$ cat src/rtl/lrc_pkg.sv
// rtl/lrc_pkg.sv - shared types and constants for the LRC frame controller
//
// Purpose: FSM state encoding, GEN/CHECK mode encoding, the LRC mask constant
// and the two's-complement finalize helper used by lrc_accum.
// Ports: none (package).

package lrc_pkg;

    typedef enum logic [1:0] {
        IDLE   = 2'd0,
        ACCUM  = 2'd1,
        RESULT = 2'd2
    } lrc_state_e;

    typedef enum logic {
        MODE_GEN   = 1'b0,
        MODE_CHECK = 1'b1
    } lrc_mode_e;

    localparam logic [7:0] LRC_MASK = 8'hFF;

    // LRC is the two's complement of the byte sum, so that sum + LRC == 0 mod 256.
    function automatic logic [7:0] lrc_finalize(input logic [7:0] sum);
        return (sum ^ LRC_MASK) + 8'd1;
    endfunction

endpackage

$ cat src/rtl/lrc_frame_ctrl_if.sv
// rtl/lrc_frame_ctrl_if.sv - frame request, byte stream and result bundle
//
// Purpose: groups the control, byte-stream and result handshakes of
// lrc_frame_ctrl. clk/rst are not part of the bundle.
// Signals:
//   start/mode/len/abort       frame request and cancel
//   in_valid/in_data/in_ready  byte stream into the controller
//   out_valid/out_lrc/out_ok   result, held until out_ready
//   busy/byte_count            status
// Modports: master = frame source / result consumer, slave = controller.

interface lrc_frame_ctrl_if #(
    parameter int LEN_W = 8
) ();

    logic             start;
    logic             mode;
    logic [LEN_W-1:0] len;
    logic             abort;

    logic             in_valid;
    logic [7:0]       in_data;
    logic             in_ready;

    logic             out_valid;
    logic [7:0]       out_lrc;
    logic             out_ok;
    logic             out_ready;

    logic             busy;
    logic [LEN_W:0]   byte_count;

    modport master (
        output start, mode, len, abort,
        output in_valid, in_data,
        input  in_ready,
        input  out_valid, out_lrc, out_ok,
        output out_ready,
        input  busy, byte_count
    );

    modport slave (
        input  start, mode, len, abort,
        input  in_valid, in_data,
        output in_ready,
        output out_valid, out_lrc, out_ok,
        input  out_ready,
        output busy, byte_count
    );

endinterface

$ cat src/rtl/lrc_accum.sv
// rtl/lrc_accum.sv - 8-bit modulo-256 byte sum with finalize output
//
// Purpose: holds the running byte sum of a frame.
// Ports:
//   clk, rst   clock, synchronous active-high reset
//   clr        clear the sum (takes priority over en)
//   en, data   add data to the sum this cycle
//   sum        current sum
//   fin        two's complement of the current sum (the GEN-mode LRC)

module lrc_accum
    import lrc_pkg::*;
(
    input  logic       clk,
    input  logic       rst,
    input  logic       clr,
    input  logic       en,
    input  logic [7:0] data,
    output logic [7:0] sum,
    output logic [7:0] fin
);

    logic [7:0] sum_q;
    logic [7:0] sum_d;

    always_comb begin
        sum_d = sum_q;
        if (clr) begin
            sum_d = 8'h00;
        end else if (en) begin
            sum_d = sum_q + data;   // 8-bit result wraps mod 256
        end
    end

    always_ff @(posedge clk) begin
        if (rst) begin
            sum_q <= 8'h00;
        end else begin
            sum_q <= sum_d;
        end
    end

    assign sum = sum_q;
    assign fin = lrc_finalize(sum_q);

endmodule

$ cat src/rtl/lrc_frame_ctrl.sv
// rtl/lrc_frame_ctrl.sv - LRC generate/check frame controller
//
// Purpose: accepts a frame request (mode, len), sums len payload bytes (GEN)
// or len payload bytes plus the trailing LRC byte (CHECK), then presents the
// LRC or the residual on a held result handshake.
// Ports:
//   clk   single clock
//   rst   synchronous active-high reset
//   bus   lrc_frame_ctrl_if slave modport (request, byte stream, result, status)

module lrc_frame_ctrl
    import lrc_pkg::*;
#(
    parameter int LEN_W = 8
) (
    input  logic             clk,
    input  logic             rst,
    lrc_frame_ctrl_if.slave  bus
);

    lrc_state_e       state_q, state_d;
    logic [LEN_W-1:0] len_q,   len_d;
    lrc_mode_e        mode_q,  mode_d;
    logic [LEN_W:0]   cnt_q,   cnt_d;

    logic             acc_clr;
    logic             acc_en;
    logic [7:0]       acc_sum;
    logic [7:0]       acc_fin;

    logic             in_ready;
    logic             accept;
    logic [LEN_W:0]   cnt_inc;
    logic [LEN_W:0]   target;

    // abort gates in_ready so an abort cycle never accepts a byte
    assign in_ready = (state_q == ACCUM) && !bus.abort;
    assign accept   = bus.in_valid && in_ready;
    assign cnt_inc  = cnt_q + {{LEN_W{1'b0}}, 1'b1};

    // CHECK also consumes the trailing LRC byte; one extra bit keeps len+1 exact
    assign target   = {1'b0, len_q} + {{LEN_W{1'b0}}, (mode_q == MODE_CHECK)};

    always_comb begin
        state_d = state_q;
        len_d   = len_q;
        mode_d  = mode_q;
        cnt_d   = cnt_q;
        acc_clr = 1'b0;
        acc_en  = 1'b0;

        case (state_q)
            IDLE: begin
                if (bus.start) begin
                    len_d   = bus.len;
                    mode_d  = lrc_mode_e'(bus.mode);
                    cnt_d   = '0;
                    acc_clr = 1'b1;
                    // an empty GEN frame has nothing to accumulate
                    if ((bus.len == '0) && (bus.mode == MODE_GEN)) begin
                        state_d = RESULT;
                    end else begin
                        state_d = ACCUM;
                    end
                end
            end

            ACCUM: begin
                if (bus.abort) begin
                    state_d = IDLE;
                end else if (accept) begin
                    acc_en = 1'b1;
                    cnt_d  = cnt_inc;
                    if (cnt_inc == target) begin
                        state_d = RESULT;
                    end
                end
            end

            RESULT: begin
                if (bus.abort || bus.out_ready) begin
                    state_d = IDLE;
                end
            end

            default: begin
                state_d = IDLE;
            end
        endcase
    end

    always_ff @(posedge clk) begin
        if (rst) begin
            state_q <= IDLE;
            len_q   <= '0;
            mode_q  <= MODE_GEN;
            cnt_q   <= '0;
        end else begin
            state_q <= state_d;
            len_q   <= len_d;
            mode_q  <= mode_d;
            cnt_q   <= cnt_d;
        end
    end

    lrc_accum u_accum (
        .clk  (clk),
        .rst  (rst),
        .clr  (acc_clr),
        .en   (acc_en),
        .data (bus.in_data),
        .sum  (acc_sum),
        .fin  (acc_fin)
    );

    // Result outputs decode only flops: the sum is frozen in RESULT, so they
    // hold steady for as long as out_ready stays low.
    always_comb begin
        bus.out_valid = 1'b0;
        bus.out_lrc   = 8'h00;
        bus.out_ok    = 1'b0;
        if (state_q == RESULT) begin
            bus.out_valid = 1'b1;
            if (mode_q == MODE_CHECK) begin
                bus.out_lrc = acc_sum;
                bus.out_ok  = (acc_sum == 8'h00);
            end else begin
                bus.out_lrc = acc_fin;
                bus.out_ok  = 1'b1;
            end
        end
    end

    assign bus.in_ready   = in_ready;
    assign bus.busy       = (state_q != IDLE);
    assign bus.byte_count = cnt_q;

endmodule

$ cat src/flat_wrapper.sv
// flat-port wrapper written by rule: the top's interface ports become plain ports
module lrc_frame_ctrl_flat import lrc_pkg::*;
#(
    parameter int LEN_W = 8
)
  (clk, rst, bus_start, bus_mode, bus_len, bus_abort, bus_in_valid, bus_in_data, bus_in_ready, bus_out_valid, bus_out_lrc, bus_out_ok, bus_out_ready, bus_busy, bus_byte_count);
  lrc_frame_ctrl_if #(.LEN_W(LEN_W)) bus_i ();
  input  logic clk;
  input  logic rst;
  input wire logic [$bits(bus_i.start)-1:0] bus_start;
  input wire logic [$bits(bus_i.mode)-1:0] bus_mode;
  input wire logic [$bits(bus_i.len)-1:0] bus_len;
  input wire logic [$bits(bus_i.abort)-1:0] bus_abort;
  input wire logic [$bits(bus_i.in_valid)-1:0] bus_in_valid;
  input wire logic [$bits(bus_i.in_data)-1:0] bus_in_data;
  output wire logic [$bits(bus_i.in_ready)-1:0] bus_in_ready;
  output wire logic [$bits(bus_i.out_valid)-1:0] bus_out_valid;
  output wire logic [$bits(bus_i.out_lrc)-1:0] bus_out_lrc;
  output wire logic [$bits(bus_i.out_ok)-1:0] bus_out_ok;
  input wire logic [$bits(bus_i.out_ready)-1:0] bus_out_ready;
  output wire logic [$bits(bus_i.busy)-1:0] bus_busy;
  output wire logic [$bits(bus_i.byte_count)-1:0] bus_byte_count;
  assign bus_i.start = bus_start;
  assign bus_i.mode = bus_mode;
  assign bus_i.len = bus_len;
  assign bus_i.abort = bus_abort;
  assign bus_i.in_valid = bus_in_valid;
  assign bus_i.in_data = bus_in_data;
  assign bus_in_ready = bus_i.in_ready;
  assign bus_out_valid = bus_i.out_valid;
  assign bus_out_lrc = bus_i.out_lrc;
  assign bus_out_ok = bus_i.out_ok;
  assign bus_i.out_ready = bus_out_ready;
  assign bus_busy = bus_i.busy;
  assign bus_byte_count = bus_i.byte_count;
  lrc_frame_ctrl #(.LEN_W(LEN_W)) u_core (.clk(clk), .rst(rst), .bus(bus_i));
endmodule
$ cat config.mk
export PLATFORM = ihp-sg13g2
export DESIGN_NAME = lrc_frame_ctrl_flat
export DESIGN_NICKNAME = d
export VERILOG_FILES = /design/src/rtl/lrc_pkg.sv /design/src/rtl/lrc_frame_ctrl_if.sv /design/src/rtl/lrc_accum.sv /design/src/rtl/lrc_frame_ctrl.sv /design/src/flat_wrapper.sv
export SDC_FILE = /design/constraint.sdc
export NUM_CORES = 1
export LEC_CHECK = 0
export ABC_CLOCK_PERIOD_IN_PS = 1500
export BUFFER_PORTS_ARGS = -buffer_cell sg13g2_buf_4
export CORE_MARGIN = 30
export CORE_UTILIZATION = 52
export DETAILED_ROUTE_END_ITERATION = 10
export PLACE_DENSITY = 0.85
export SLEW_MARGIN = 25
export SYNTH_ARGS = -nofsm -noshare
export SYNTH_HDL_FRONTEND = slang
export SYNTH_HIERARCHICAL = 1
export SYNTH_SLANG_ARGS = --single-unit
$ cat constraint.sdc
create_clock -name clk -period 1.5 [get_ports clk]
set_clock_uncertainty 0.1 [all_clocks]
set_input_delay 0.225 -clock clk [delete_from_list [all_inputs] [get_ports clk]]
set_output_delay 0.225 -clock clk [all_outputs]
set_load 0.02 [all_outputs]
* Yosys cells after proc, flatten, opt, wreduce, memory -nomap -nowiden
Index checks and enable logic that the tools add are counted.
** Storage, ports and cells
- Bits of input ports :: 23
- Word-level logic and storage cells :: 55
- Output and inout bits :: 21
- Register bits after elaboration :: 28
** Operators by class
- Reduce and logical (&&, ||, !) cells :: 14
- Equality and inequality tests :: 9
- Bitwise logic cells :: 2
- Mux-type cells :: 21
- Add/subtract/negate cells :: 4
** Operators by type and width (number)
- $mux W9 :: 3
- $pmux W9 S2 :: 1
- $logic_not A8 Y1 :: 2
- $mux W8 :: 2
- $mux W2 :: 6
- $add A8 B1 Y9 :: 1
- $add A9 B1 Y9 const B :: 1
- $eq A9 B9 Y1 :: 1
- $add A8 B1 Y8 const B :: 1
- $add A8 B8 Y8 :: 1
- $mux W1 :: 8
- $not A8 Y8 :: 1
- $reduce_and A4 Y1 :: 2
- $pmux W2 S3 :: 1
- $ne A2 B1 Y1 const B :: 2
- $ne A2 B2 Y1 const B :: 2
- $reduce_bool A2 Y1 :: 2
- $logic_and A1 B1 Y1 :: 3
- $ne A3 B2 Y1 const B :: 1
- $ne A3 B3 Y1 const B :: 1
- $eq A2 B1 Y1 const B :: 1
- $eq A2 B2 Y1 const B :: 1
- $logic_not A2 Y1 :: 1
- $reduce_and A2 Y1 :: 1
- other kinds (4) :: 4

* Depth between registers and ports, before layout
Gate-level depths: netlist of the first run.
- Depth after elaboration :: 6
- Depth in mapped cells :: 9

* Hierarchy
The synthesis of the first run kept the hierarchy.
** Modules (own cells, without submodules)
- lrc_frame_ctrl :: instances 1, area each 2870.2 µm², cells each 223, sequential area each 979.8 µm²
- lrc_accum :: instances 1, area each 1377.0 µm², cells each 102, sequential area each 391.9 µm²

* Least setup slack after synthesis of the first run
No wires, ideal clock.
- Kind :: reg-to-reg
- From :: register u_core.state_q[0]
- To :: register u_core.u_accum.sum_q[6] (netlist: u_core/u_accum/sum[6])
- Path buffers :: 1
- Arrival time :: 1.406 ns
- Slack :: -0.132 ns
- Library setup time :: 0.126 ns
- Stages on the path, launching flop included :: 10
- Cells stage by stage :: dfrbpq_1 -> inv_1 -> nor3_1 -> nand2_2 -> inv_2 -> buf_8 -> nand4_1 -> mux2_1 -> a21o_1 -> a21oi_1
** On the way
- Longest elaborated chain between the ends :: 6
- Elaborated cells on any way between the ends :: 9
** Ends and longest elaborated chain
- start, declared :: RTL line lrc_frame_ctrl.sv:21 : lrc_state_e state_q, state_d;
- start signal, assigned :: RTL line lrc_frame_ctrl.sv:99 : state_q <= state_d;
- $eq A2 B1 Y1 :: RTL line lrc_frame_ctrl.sv:37 : assign in_ready = (state_q == ACCUM) && !bus.abort;
- $logic_and A1 B1 Y1 :: RTL line lrc_frame_ctrl.sv:37
- via bus_in_ready :: RTL line flat_wrapper.sv:16 : output wire logic [$bits(bus_i.in_ready)-1:0] bus_in_ready;
- $logic_and A1 B1 Y1 :: RTL line lrc_frame_ctrl.sv:38 : assign accept = bus.in_valid && in_ready;
- $mux W1 :: RTL line lrc_frame_ctrl.sv:71 : end else if (accept) begin
- $mux W1 :: RTL line lrc_frame_ctrl.sv:69 : if (bus.abort) begin
- $mux W1 :: RTL line lrc_frame_ctrl.sv:52 : case (state_q)
- via u_core.acc_en :: RTL line lrc_frame_ctrl.sv:27 : logic acc_en;
- end signal, assigned :: RTL line lrc_accum.sv:39 : sum_q <= sum_d;
- end, declared :: RTL line lrc_accum.sv:23 : logic [7:0] sum_q;
The timed path passes the listed nets, and every way through them passes these cells.
A chain may end at the register's enable or synchronous reset.

* Final worst setup path of the first run
- From :: register u_core.u_accum.sum_q[1] (netlist: u_core/u_accum/sum[1])
- To :: output port bus_out_lrc[7]
** On the way
- Longest elaborated chain between the ends :: 4
** Ends and longest elaborated chain
- $not A8 Y8 (no source line)
- $add A8 B1 Y8 :: RTL line lrc_pkg.sv:24 : return (sum ^ LRC_MASK) + 8'd1;
- via u_core.acc_fin[7] :: RTL line lrc_frame_ctrl.sv:29 : logic [7:0] acc_fin;
- $mux W8 :: RTL line lrc_frame_ctrl.sv:124 : if (mode_q == MODE_CHECK) begin
- $mux W8 :: RTL line lrc_frame_ctrl.sv:122 : if (state_q == RESULT) begin
- end, declared :: RTL line flat_wrapper.sv:18 : output wire logic [$bits(bus_i.out_lrc)-1:0] bus_out_lrc;
The timed path passes the listed nets, and every way through them passes these cells.

==> results.txt, run 1 <==
- The hold violation total from the final report came to 0.
- The core region is about 7800 sq um.
* Proportion of power drawn by flip-flops and latches: 0.678
* Synthesis-to-layout area growth: 29.8%
- Total count of max-transition violations in the final report: 0
- Sinks on Clock Net: 28
- In this run the worst path has a maximum fanout of 2.
* First-iteration detailed-routing DRC count: ~250
- Remaining global-route overflow: 0
* Unrepaired setup endpoints after global routing: true
* Post-Synthesis Cells: 325
- The pre-antenna-repair detailed-routing pass consisted of 4 iterations.
- Leaving out fill and tap cells, the most frequent cell in the layout is sg13g2_buf_1.
- After clock tree synthesis, the flow added hold-fix buffers numbering 0.
- The checks that failed: setup timing.
* Maximum level of the CTS H-tree: 2
- Routability congestion estimate from global placement: 0.525
- The average instance in the mapped netlist occupies about 13 sq um.
- Cell internal power was estimated by the tool at between 0.001 and 0.0015 W.
- After clock tree synthesis, the clock-pin slew on the worst setup and hold paths is around 0.050 ns.
- Die Area: around 23,000 sq um
- Area of the mapped netlist: 4250 sq um
- Once detailed placement completed, the half-perimeter wirelength came to between 7000 and 8000 um.
* Classification of the worst setup path: reg -> out
- The Yosys step of the flow raised 5 warnings.
* Combinational Power Share: 0.138
- Number of inserted filler cells in the final layout: about 390
* Final core occ: 0.707
* Proportion of netlist area held by the largest area contributor: 0.323
* Cell taking the most area after synthesis: sg13g2_dfrbpq_1
* Post-route minimum period: 1.52 ns
* Dominant combinational cell family by area after synthesis: simple AND/OR/NAND/NOR gates
- The die is between 150 and 200 um tall.
- Vias per cell: 5.88
- Flip-flop cell with the highest count after synthesis: sg13g2_dfrbpq_1
- Port buffering added between 40 and 50 buffers.
* Synth cell types: 35
- Vias in the first global route: approximately 2.5k
* Initial antenna violation count: 0
* Setup Viol. Count Final: 3
- The worst setup path is launched from a register.
- In the layout the commonest cells are 54 x sg13g2_buf_1, 47 x sg13g2_buf_4, 43 x sg13g2_nand2_1, 36 x sg13g2_nor2_1, 32 x sg13g2_a21oi_1.
* Achievable clock frequency: ~660 MHz
- Data arrives at the worst endpoint at roughly 1.2 ns.
- After layout, the design draws a total of approximately 0.0015 W.
- Starting Density: 0.544
* Post-synthesis sequential area ratio: 0.323
* Top cells by area, synth: sg13g2_dfrbpq_1 32%, sg13g2_nand2_1 7.3%, sg13g2_a21oi_1 7.3%
- Worst-Margin Slew: approximately 0.21 ns
- Power spread over the standard cell area amounts to 280 nW/um^2.
- After the last flow step, the layout net total stands at between 400 and 500.
- The tightest min-delay check is of the in -> reg type.
- Setup slack on the critical path of the routed design comes to -0.0232 ns.
- Headroom to the max-slew limit came out at 0.916.
- Die W: about 150 um
* Post-route antenna net violation count: 0
* Compound-gate portion of the synthesized area: 0.175
- Largest net degree at the start of global routing: 9
* Leakage: between 150 and 200 nW
* Clock network latency to the later pin of the worst-skew pair: about 0.21 ns
- In the finished design, the share of the clock period the worst path needs comes to 1.02.
- The analysis attributes to net switching a power of 0.000290 W.
* Per-cell routed wire length: 22.6 um
- Buffers inserted during clock tree synthesis total 5.
- Total number of vias: between 2k and 3k
- The first global-routing pass estimated ~15,000 um of wire.
* Routed wire length: approximately 10,000 um
* Ant diodes: 0
- In this run the clock root is driven by a sg13g2_buf_4.
* Number of remaining DRC errors: 0
- Clk pwr share: 0.184
- Across the placement rows, the number of tap cells is 0.
* Number of standard-cell rows in the floorplan: 23
- Switching share of power: 0.188
- GRT Total Usage: 0.0589
* Total negative slack for setup checks: -0.0394 ns
- Reported max-cap violation count: 0
- Buffer levels on the longest clock path: 2
* Hold WS: 0.0613 ns
- Of the cells placed in the final design, the portion with a size suffix greater than 1 is 0.204.
- Nature of the critical path endpoint: output pin
* Flip-flop and latch count after synthesis: 28
- The number of max-fanout violations in the final report came to 0.
* TritonCTS clock tree: done
- The run finished, with violations left.
- 44 I/O pins were placed.
- Of the total synthesized cell area, the portion taken by AND, OR, NAND and NOR gates is 0.337.
- Share of the synthesized netlist area taken by xor and xnor gates: 0.0718
- After synthesis, the share of cell area in mux cells is 0.0303.
- At the worst endpoint, the required time is 1.17 ns.
* Maximum vdd ir drop: 4140 uV
-- worst paths after layout --
kind,startpoint,to,slack [ns],depth (start not counted)
worst min register to register,u_core/len_q[0]$_SDFFE_PP0P_,u_core/len_q[0]$_SDFFE_PP0P_,0.23,2
worst min-delay path,rst,u_core/len_q[6]$_SDFFE_PP0P_,0.06,2
worst max-delay path,u_core/u_accum/sum[1]$_SDFFE_PP0P_,bus_out_lrc[7],-0.02,8
worst max register to register,u_core/len_q[2]$_SDFFE_PP0P_,u_core/state_q[0]$_SDFFE_PP0P_,-0.01,9
-- state kept, by name, summed over array words and instances (netlist names) --
signal and count:
u_core/state_q 2, u_core/len_q 8, u_core/mode_q 1, u_core/u_accum/sum 8
u_core/bus.byte_count 9
-- power by group through the flow --
| stage | Sequential (W) | Clock, W | Combinational, W |
|---|---|---|---|
| floorplan | 0.00106 | 0 | 0.000119 |
| global placement | 0.00106 | 0 | 0.000188 |
| detailed placement | 0.00106 | 0 | 0.000194 |
| CTS | 0.00105 | 0.000292 | 0.000196 |
| global route | 0.00105 | 0.000314 | 0.000233 |
| finish | 0.00105 | 0.000285 | 0.000213 |
-- stage by stage --
step | area, sq um | setup slack, ns | cells
2_1_floorplan | 4440 | 0.00256 | 351
3_3_place_gp | 5160 | 0.0770 | 415
3_5_place_dp | 5160 | -0.00343 | 415
4_1_cts | 5300 | -0.0599 | 426
5_1_grt | 5510 | -0.112 | 446
6_report | 5510 | -0.0232 | 446
-- cells in the mapped netlist, types with 6 or more instances --
| master | count |
|---|---|
| sg13g2_a21oi_1 | 34 |
| sg13g2_a221oi_1 | 7 |
| sg13g2_a22oi_1 | 9 |
| sg13g2_buf_1 | 9 |
| sg13g2_dfrbpq_1 | 28 |
| sg13g2_inv_1 | 14 |
| sg13g2_mux2_1 | 6 |
| sg13g2_nand2_1 | 43 |
| sg13g2_nand2b_1 | 16 |
| sg13g2_nand3_1 | 10 |
| sg13g2_nor2_1 | 39 |
| sg13g2_nor3_1 | 12 |
| sg13g2_o21ai_1 | 22 |
| sg13g2_xnor2_1 | 14 |
| sg13g2_xor2_1 | 7 |
-- cells by family (layout without fill, tap and decap cells) --
| kind of cell | Yosys count | count (layout) |
|---|---|---|
| compound gates | 75 | 75 |
| xor+xnor | 21 | 21 |
| buf+inv | 29 | 124 |
| flops | 28 | 28 |
| mux | 7 | 7 |
| other cells | 2 | 28 |
| simple gates | 163 | 163 |
-- worst max-delay path, cell delays in order (launching register included) --
cell             delay, ns
sg13g2_dfrbpq_2       0.20
sg13g2_nor2_2         0.07
sg13g2_nand2b_1       0.10
sg13g2_nor4_2         0.13
sg13g2_nor2b_2        0.14
sg13g2_xnor2_1        0.09
sg13g2_nand2b_1       0.08
sg13g2_a21oi_2        0.08
sg13g2_buf_8          0.10
-- cell type report --
| class | count | area (sq um) | share of cell area |
|---|---|---|---|
| Timing Repair Buffer | 104 | 1090 | 0.197 |
| Sequential cell | 28 | 1400 | 0.253 |
| Inverter | 15 | 83.5 | 0.0151 |
| Multi-Input combinational cell | 266 | 2670 | 0.484 |
| Tie cell | 28 | 203 | 0.0369 |
| Clock buffer | 5 | 72.6 | 0.0132 |
-- repair_timing --
item / 4_1_cts / 5_1_grt
pin swaps: 4 / 18
cloned: 0 / 0
setup endpoints to repair: 6 / 10
setup buffers: 6 / 20
resized for setup: 7 / 24
-- routing by layer --
metal / vias to the layer above / wire length [um] / global-route usage
Metal4: 0 / 462 / 0.000409
Metal5: - / 0 / 0
Metal2: 1155 / 5470 / 0.151
Metal1: 1365 / - / -
Metal3: 101 / 4150 / 0.0911
Note: power is estimated with default switching activity, not from simulation.
==> inputs of run 2 (changes only) <==
--- a/config.mk
+++ b/config.mk
@@ -10,6 +10,7 @@
 export CORE_MARGIN = 30
 export CORE_UTILIZATION = 52
 export DETAILED_ROUTE_END_ITERATION = 10
+export GPL_TIMING_DRIVEN = 0
 export PLACE_DENSITY = 0.85
 export SLEW_MARGIN = 25
 export SYNTH_ARGS = -nofsm -noshare
==> results.txt, run 2 (synthesis gave the netlist of run 1 again) <==
- Ant diodes: 0 (unchanged)
- The number of top-level pins is 44 (unchanged).
* Endpoint of the most critical register-to-register path: u_core/state_q[0]$_SDFFE_PP0P_
* Internal power: 0.00127 W (+1.5%)
- Number of nets in the layout: 481 (+2.1%)
- The hold-critical path depth is 3 (+1).
- Combinational Power Share: 0.152 (+0.014)
- The wire length of the first global-routing pass is 16,000 um (+5.4%).
- Leaving out fill and tap cells, the most frequent cell in the layout is sg13g2_buf_1.
* Total power draw: 0.00158 W (+2.3%)
- Per-cell routed wire length: 24.0 um (+6.3%)
- Clock network latency to the later pin of the worst-skew pair: 0.20 ns (about the same)
- Violated checks: setup timing
- Pwr/cell area: 272 nW/um^2 (-2.9%)
- The initial antenna violation count is 0 (unchanged).
- Setup Viol. Count Final: 6 (+3)
- Fraction of layout cells with a size suffix above 1: 0.248 (+0.0438)
- Remaining max-slew budget at the tightest pin: 0.895 (-0.0214)
- The number of vias after detailed routing was 2,729 (+4.1%).
* Largest net degree at the start of global routing: 9 (unchanged)
- Core Region: 7800 sq um (unchanged)
* Starting Density: 0.544 (unchanged)
- The area occupied by registers was 1400 sq um (+0.65%).
- In this run the critical register-to-register path is launched from u_core/len_q[2]$_SDFFE_PP0P_.
- The detailed-router iteration count before antenna repair came to 4 (unchanged).
* Hold Fails Final Rpt: 0 (unchanged)
- Area occupied by multi-input gates: 2680 sq um (+0.27%)
* Maximum level of the CTS H-tree: 2 (unchanged)
- The transition at the pin with the smallest max-transition slack is 0.264 ns (+0.0536 ns).
- Number of remaining DRC errors: 0 (unchanged)
* Half-perimeter wire length after detailed placement: 7880 um (-0.59%)
- GRT Total Usage: 0.0627 (+0.00381)
- The clock transition at the registers of the reported paths is 0.05 ns (about the same).
* Number of max-fanout violations in the final report: 0 (unchanged)
- Total negative slack for setup checks: -0.242 ns (-0.202 ns)
- The final wirelength is 11,000 um (+8.7%).
* Clk pwr share: 0.183 (about the same)
* Highest-count cells in the layout ignoring fill and taps: 50 x sg13g2_buf_1, 48 x sg13g2_buf_4, 43 x sg13g2_nand2_1, 37 x sg13g2_nor2_1, 30 x sg13g2_a21oi_1
* Switching share of power: 0.194 (+0.00594)
- Leakage: 167 nW (-3.9%)
- The largest vdd supply drop came to 3820 uV (-7.7%).
- The required time of the critical path came to 1.48 ns (+0.31 ns).
- The setup path with the least slack is of type reg -> reg.
- Proportion of power drawn by flip-flops and latches: 0.665 (-0.013)
- Num CTS Buffers: 5 (unchanged)
- The arrival time at the worst endpoint was 1.54 ns (+0.34 ns).
- The largest driver fanout on the critical path was 4 (+2).
- Total count of max-transition violations in the final report: 0 (unchanged)
- The site row count was 23 (unchanged).
- The weighted congestion reported at the end of routability-driven placement came to 0.526 (+0.21%).
- Die Area: 22,600 sq um (unchanged)
- Share of the clock period used by the worst path after layout: 1.04 (+0.0236)
- Status: finished with violations
- Number of inserted filler cells in the final layout: 351 (-10%)
* Sinks on Clock Net: 28 (unchanged)
- Vertical extent of the die: 150 um (unchanged)
- The worst setup slack after layout is -0.0586 ns (-0.0354 ns).
- In this run the most critical hold path is launched from bus_len[5].
- The path class of the tightest hold or removal check is in -> reg.
* Buffer levels on the longest clock path: 2 (unchanged)
- Remaining global-route overflow: 0 (unchanged)
- Post-route antenna net violation count: 0 (unchanged)
- The average vias per placed instance came to 5.98 (+1.8%).
- # Taps: 0 (unchanged)
- Setup repair after global routing could not meet its margin everywhere.
* Die W: 150 um (unchanged)
- The worst setup path is launched from a register.
- TritonCTS clock tree: done
- The path with the worst hold slack has its endpoint at u_core/len_q[5]$_SDFFE_PP0P_.
* Number of cell instances on the worst register-to-register path: 9 (unchanged)
- Vias in the first global route: 2,518 (+0.88%)
- The net load switching power was 0.000306 W (+5.5%).
- The DRC violation total after the first TritonRoute iteration was 244 (-1.2%).
- The number of flip-flops in the largest register came to 9 (unchanged).
- The number of maximum-capacitance violations was 0 (unchanged).
- The maximum operating frequency is 642 MHz (-2.3%).
- The shortest clock period the worst path allows after layout came to 1.56 ns (+0.0354 ns).
* Worst-case register-to-register setup slack: -0.06 ns (-0.05 ns)
- The count of input and output buffers was 43 (unchanged).
- The root buffer cell chosen for the clock tree is sg13g2_buf_4.
- STA classifies the critical path endpoint as a register.
- Compared with the post-synthesis result, the final layout area differs by 36.7%.
## run 2: cell types whose count changed in the layout (fill, tap and decap cells not counted), moves of 3 or more
cell / delta
sg13g2_dfrbpq_1: -5
sg13g2_buf_1: -4
sg13g2_buf_2: +3
sg13g2_buf_8: +9
sg13g2_dfrbpq_2: +5
## run 2: final cells by class
class                      count  share of cell area
multi-input combinational    266               0.461
inverter                      15              0.0156
clock buffer                   5              0.0125
tie                           28              0.0350
sequential                    28               0.242
timing repair buffer         104               0.218
buffer                        10              0.0162
## run 2: layer usage
metal,up-vias,wire length [um],track usage
Metal1,1385,-,-
Metal2,1213,5700,0.160
Metal3,131,4450,0.0956
Metal4,0,805,0.00307
Metal5,-,0,0
## run 2: critical path, stage by stage (launching register included)
cell	delay, ns
sg13g2_dfrbpq_2	0.22
sg13g2_nand4_1	0.19
sg13g2_buf_2	0.13
sg13g2_o21ai_1	0.12
sg13g2_buf_1	0.10
sg13g2_nor2_1	0.03
sg13g2_a221oi_1	0.13
sg13g2_mux2_2	0.24
sg13g2_o21ai_1	0.10
sg13g2_a21oi_1	0.07
## run 2: how the worst max path moves through the flow
stage                                          startpoint                                  to  slack [ns]  cells past startpoint
floorplan           u_core/bus.byte_count[1]$_SDFFE_PP0P_      u_core/state_q[0]$_SDFFE_PP0P_       0.003                      8
global placement    u_core/bus.byte_count[1]$_SDFFE_PP0P_      u_core/state_q[0]$_SDFFE_PP0P_       -0.20                      7
detailed placement                              bus_abort  u_core/u_accum/sum[6]$_SDFFE_PP0P_       -0.45                     12
CTS                    u_core/u_accum/sum[2]$_SDFFE_PP0P_                      bus_out_lrc[7]       -0.09                      8
global route                 u_core/len_q[4]$_SDFFE_PP0P_      u_core/state_q[0]$_SDFFE_PP0P_       -0.16                      8
finish                       u_core/len_q[2]$_SDFFE_PP0P_      u_core/state_q[0]$_SDFFE_PP0P_       -0.06                      9
## run 2: power groups by stage
stage	combinational, W	sequential [W]	clock [W]
floorplan	0.000119	0.00106	0
global placement	0.000187	0.00106	0
detailed placement	0.000200	0.00106	0
CTS	0.000217	0.00105	0.000297
global route	0.000262	0.00105	0.000318
finish	0.000240	0.00105	0.000290
## run 2: what timing repair did
action                     CTS  global route
setup buffers               31            21
gates resized for setup     43            28
hold buffers                 0             0
setup endpoints to repair   23            18
pin swaps                   14            13
## run 2: stage by stage
stage | util | instance area [sq um] | worst slack, ns | std cells | hold slack [ns]
after detailed placement | 0.662 | 5170 | -0.453 | 408 | 0.224
after global routing | 0.744 | 5810 | -0.163 | 456 | 0.0903
after CTS | 0.718 | 5610 | -0.0932 | 442 | 0.0860
after global placement | 0.649 | 5070 | -0.204 | 394 | 0.223
final | 0.744 | 5810 | -0.0586 | 456 | 0.0990
after floorplan | - | 4440 | 0.00256 | 351 | 0.195
==> inputs of run 3 (changes only) <==
--- a/config.mk
+++ b/config.mk
@@ -5,13 +5,14 @@
 export SDC_FILE = /design/constraint.sdc
 export NUM_CORES = 1
 export LEC_CHECK = 0
+export ABC_AREA = 1
 export ABC_CLOCK_PERIOD_IN_PS = 1500
 export BUFFER_PORTS_ARGS = -buffer_cell sg13g2_buf_4
 export CORE_MARGIN = 30
-export CORE_UTILIZATION = 52
+export CORE_UTILIZATION = 51
 export DETAILED_ROUTE_END_ITERATION = 10
 export GPL_TIMING_DRIVEN = 0
-export PLACE_DENSITY = 0.85
+export PLACE_DENSITY = 0.82
 export SLEW_MARGIN = 25
 export SYNTH_ARGS = -nofsm -noshare
 export SYNTH_HDL_FRONTEND = slang
==> results.txt, run 3 <==
- Total number of vias: 2,091 (-23%)
* Post-Synthesis Cells: 290 (-11%)
* Largest net degree at the start of global routing: 9 (unchanged)
* Cell taking the most area after synthesis: sg13g2_dfrbpq_1
- The worst hold path belongs to the class in -> reg.
- Metal2 Wirelength: 4690 um (-18%)
* Worst-Margin Slew: 0.310 ns (+0.0463 ns)
- Starting Density: 0.528 (-0.0159)
- The wire length on Metal4 is 160 um (-80%).
* Die Area: 21,300 sq um (-6.0%)
- Core Region: 7110 sq um (-9.0%)
* GRT Total Usage: 0.0520 (-0.0107)
* Initial antenna violation count: 0 (unchanged)
- Most common cell after layout, fill and taps aside: sg13g2_buf_4
- The half-perimeter wire length after detailed placement was 6470 um (-18%).
- The maximum operating frequency came to 662 MHz (+3.1%).
- Routed wire length: 8270 um (-25%)
* # Taps: 0 (unchanged)
- First-iteration detailed-routing DRC count: 164 (-33%)
* Nature of the critical path endpoint: output pin
- Leakage: 162 nW (-3.0%)
- Switching share of power: 0.249 (+0.0555)
- The unique cell type count in the Yosys netlist is 25 (-29%).
- Sinks on Clock Net: 28 (unchanged)
- Combinational Power Share: 0.255 (+0.103)
- Num CTS Buffers: 5 (unchanged)
- Most used standard cell by instance count after synthesis: sg13g2_nand2_1
- Ant diodes: 0 (unchanged)
- The top-area cell type share of the netlist area was 0.365 (+0.0425).
- Drt pass-1 iters: 4 (unchanged)
* Number of flip-flops in the largest register: 9 (unchanged)
- The mux cell area share after synthesis was 0 (-0.0303).
- The most used flip-flop cell after synthesis is sg13g2_dfrbpq_1.
- The part of the power in registers was 0.596 (-0.069).
* Internal power: 0.00141 W (+11%)
- The net load switching power came to 0.000468 W (+53%).
- Flip-flop and latch count after synthesis: 28 (unchanged)
- The hold-fix buffer count after cts is 0 (unchanged).
* Global-route wire length before repair: 12,800 um (-20%)
- Leaving out fill and tap cells, the most frequent cells in the layout are 49 x sg13g2_buf_4, 39 x sg13g2_nand2_1, 32 x sg13g2_inv_1, 29 x sg13g2_o21ai_1, 28 x sg13g2_tiehi.
- Post-layout worst setup margin: -0.0112 ns (+0.0474 ns)
- The complex-gate fraction of the synthesized area was 0.170 (-0.00542).
- Hold Fails Final Rpt: 0 (unchanged)
- The number of top-level pins is 44 (unchanged).
- After synthesis, the largest family of logic cells by area is simple AND/OR/NAND/NOR gates.
- The overall die width was 146 um (-3.0%).
- Simple-gate share of the synthesized area: 0.278 (-0.0587)
- The via count of the first global-routing pass came to 2,102 (-17%).
* Clock network latency to the later pin of the worst-skew pair: 0.20 ns (about the same)
* Clk pwr share: 0.148 (-0.035)
- The average vias per placed instance was 5.33 (-11%).
- The total of warnings raised by yosys was 5 (unchanged).
- Post-synthesis sequential area ratio: 0.365 (+0.0425)
- Unrepaired setup endpoints after global routing: true
- The share of layout cells above drive strength 1 was 0.276 (+0.0277).
* Top cells by area, synth: sg13g2_dfrbpq_1 37%, sg13g2_xnor2_1 8.1%, sg13g2_nand2_1 7.7%
* Final core occ: 0.708 (-0.0366)
* Routability congestion estimate from global placement: 0.501 (-4.8%)
- The largest vdd supply drop was 7110 uV (+86%).
- The arrival time at the worst endpoint came to 1.19 ns (-0.35 ns).
* Worst slack, placed: -0.168 ns (+0.285 ns)
- Number of max-fanout violations in the final report: 0 (unchanged)
- The average instance area after synthesis came to 12.9 sq um (-0.95%).
- TritonCTS clock tree: done
* Most frequent cells after synthesis: 40 x sg13g2_nand2_1, 35 x sg13g2_inv_1, 31 x sg13g2_a21oi_1
- The Metal3 wire length came to 3420 um (-23%).
- Post-route antenna net violation count: 0 (unchanged)
- The buffer depth of the longest clock path is 2 (unchanged).
- Remaining global-route overflow: 0 (unchanged)
- Status: finished with violations
* Number of standard-cell rows in the floorplan: 22 (-4.3%)
- Clock root buffer: sg13g2_buf_4
- The worst setup path is launched from a register.
- The synthesized cell area was 3750 sq um (-12%).
- Remaining max-slew budget at the tightest pin: 0.876 (-0.0185)
- Port Buffers: 43 (unchanged)
- Vertical extent of the die: 146 um (-3.0%)
- The clock transition at the registers of the reported paths was 0.05 ns (about the same).
- The total setup violations reported at the end of the flow is 1 (-5).
* Maximum fanout encountered on the critical timing path: 3 (-1)
* Maximum level of the CTS H-tree: 2 (unchanged)
- Worst endpoint required time: 1.17 ns (-0.31 ns)
- The checks that failed: setup timing.
* Total negative slack for setup checks: -0.0112 ns (+0.230 ns)
- Number of nets in the layout: 417 (-13%)
- Synthesis-to-layout area growth: 33.9%
- The share of the cycle needed by the critical path after routing came to 1.01 (-0.0316).
- Number of remaining DRC errors: 0 (unchanged)
- The critical path is of the reg -> out type.
- Post-route minimum period: 1.51 ns (-0.0474 ns)
* Total count of max-transition violations in the final report: 0 (unchanged)
- The parity-gate share of the synthesized area counting xor and xnor cells came to 0.112 (+0.0404).
* Reported max-cap violation count: 0 (unchanged)
- Per-cell routed wire length: 21.1 um (-12%)
- Pwr/cell area: 374 nW/um^2 (+37%)
[run 3: cell count changes after synthesis, moves of 9 or more]
cell             change
sg13g2_inv_1        +21
sg13g2_nor2_1       -16
sg13g2_nand2_2      +14
sg13g2_nand2b_1      -9
[run 3: area by class of cell]
type | instances | area [sq um]
Tie cell | 28 | 203
Timing Repair Buffer | 71 | 904
Fill cell | 353 | 2080
Multi-Input combinational cell | 217 | 2180
Sequential cell | 28 | 1390
Clock buffer | 5 | 72.6
Inverter | 35 | 196
Buffer | 8 | 83.5
[run 3: worst paths after layout]
check	startpoint	end	slack, ns	cells past startpoint
worst max register to register	u_core/mode_q$_SDFFE_PP0P_	u_core/state_q[0]$_SDFFE_PP0P_	0.02	11
worst min register to register	u_core/bus.byte_count[3]$_SDFFE_PP0P_	u_core/bus.byte_count[3]$_SDFFE_PP0P_	0.23	2
worst max-delay path	u_core/u_accum/sum[0]$_SDFFE_PP0P_	bus_out_lrc[7]	-0.01	10
worst min-delay path	rst	u_core/u_accum/sum[0]$_SDFFE_PP0P_	0.06	2
[run 3: metrics by stage]
step / hold WS, ns / cell area [sq um] / instances / total power [W]
2_1_floorplan: 0.185 / 3950 / 316 / 0.00139
5_1_grt: 0.0459 / 5030 / 392 / 0.00196
3_3_place_gp: 0.210 / 4570 / 359 / 0.00152
3_5_place_dp: 0.222 / 4650 / 369 / 0.00155
4_1_cts: 0.0585 / 4860 / 386 / 0.00184
6_report: 0.0617 / 5030 / 392 / 0.00188
[run 3: repair_timing]
item / CTS / global route
resized for setup: 14 / 31
setup buffers: 12 / 10
gates cloned: 0 / 0
setup endpoints to repair: 15 / 20
pin swaps: 7 / 17
[run 3: power by group through the flow]
stage          Sequential [W]  Combinational [W]  Clock [W]
3_5_place_dp          0.00113           0.000415          0
6_report              0.00112           0.000480   0.000279
5_1_grt               0.00112           0.000523   0.000309
3_3_place_gp          0.00113           0.000390          0
4_1_cts               0.00112           0.000441   0.000284
2_1_floorplan         0.00112           0.000268          0
[run 3: logic make-up (layout without fill, tap and decap cells)]
kind of cell              Yosys count  count (layout)
AOI/OAI and AO/OA                  68              68
xor gates and xnor gates           29              29
other                               2              28
DFF                                28              28
buffers and inverters              43             119
and+or+nand+nor                   120             120
[run 3: critical path: stages (launching register included)]
cell and delay, ns:
sg13g2_dfrbpq_2 0.20, sg13g2_nor3_2 0.11, sg13g2_inv_2 0.05, sg13g2_nor2_2 0.06, sg13g2_inv_2 0.05, sg13g2_nor3_2 0.12
sg13g2_nand2b_1 0.10, sg13g2_xor2_1 0.11, sg13g2_inv_1 0.05, sg13g2_a21oi_2 0.06, sg13g2_buf_8 0.09
[run 3: per-layer routing]
metal | global-route usage | up-vias | part of all wire
Metal5 | 0 | - | 0
Metal4 | 0 | 0 | 0.019
Metal3 | 0.0794 | 37 | 0.41
Metal2 | 0.135 | 909 | 0.57
Metal1 | - | 1145 | -
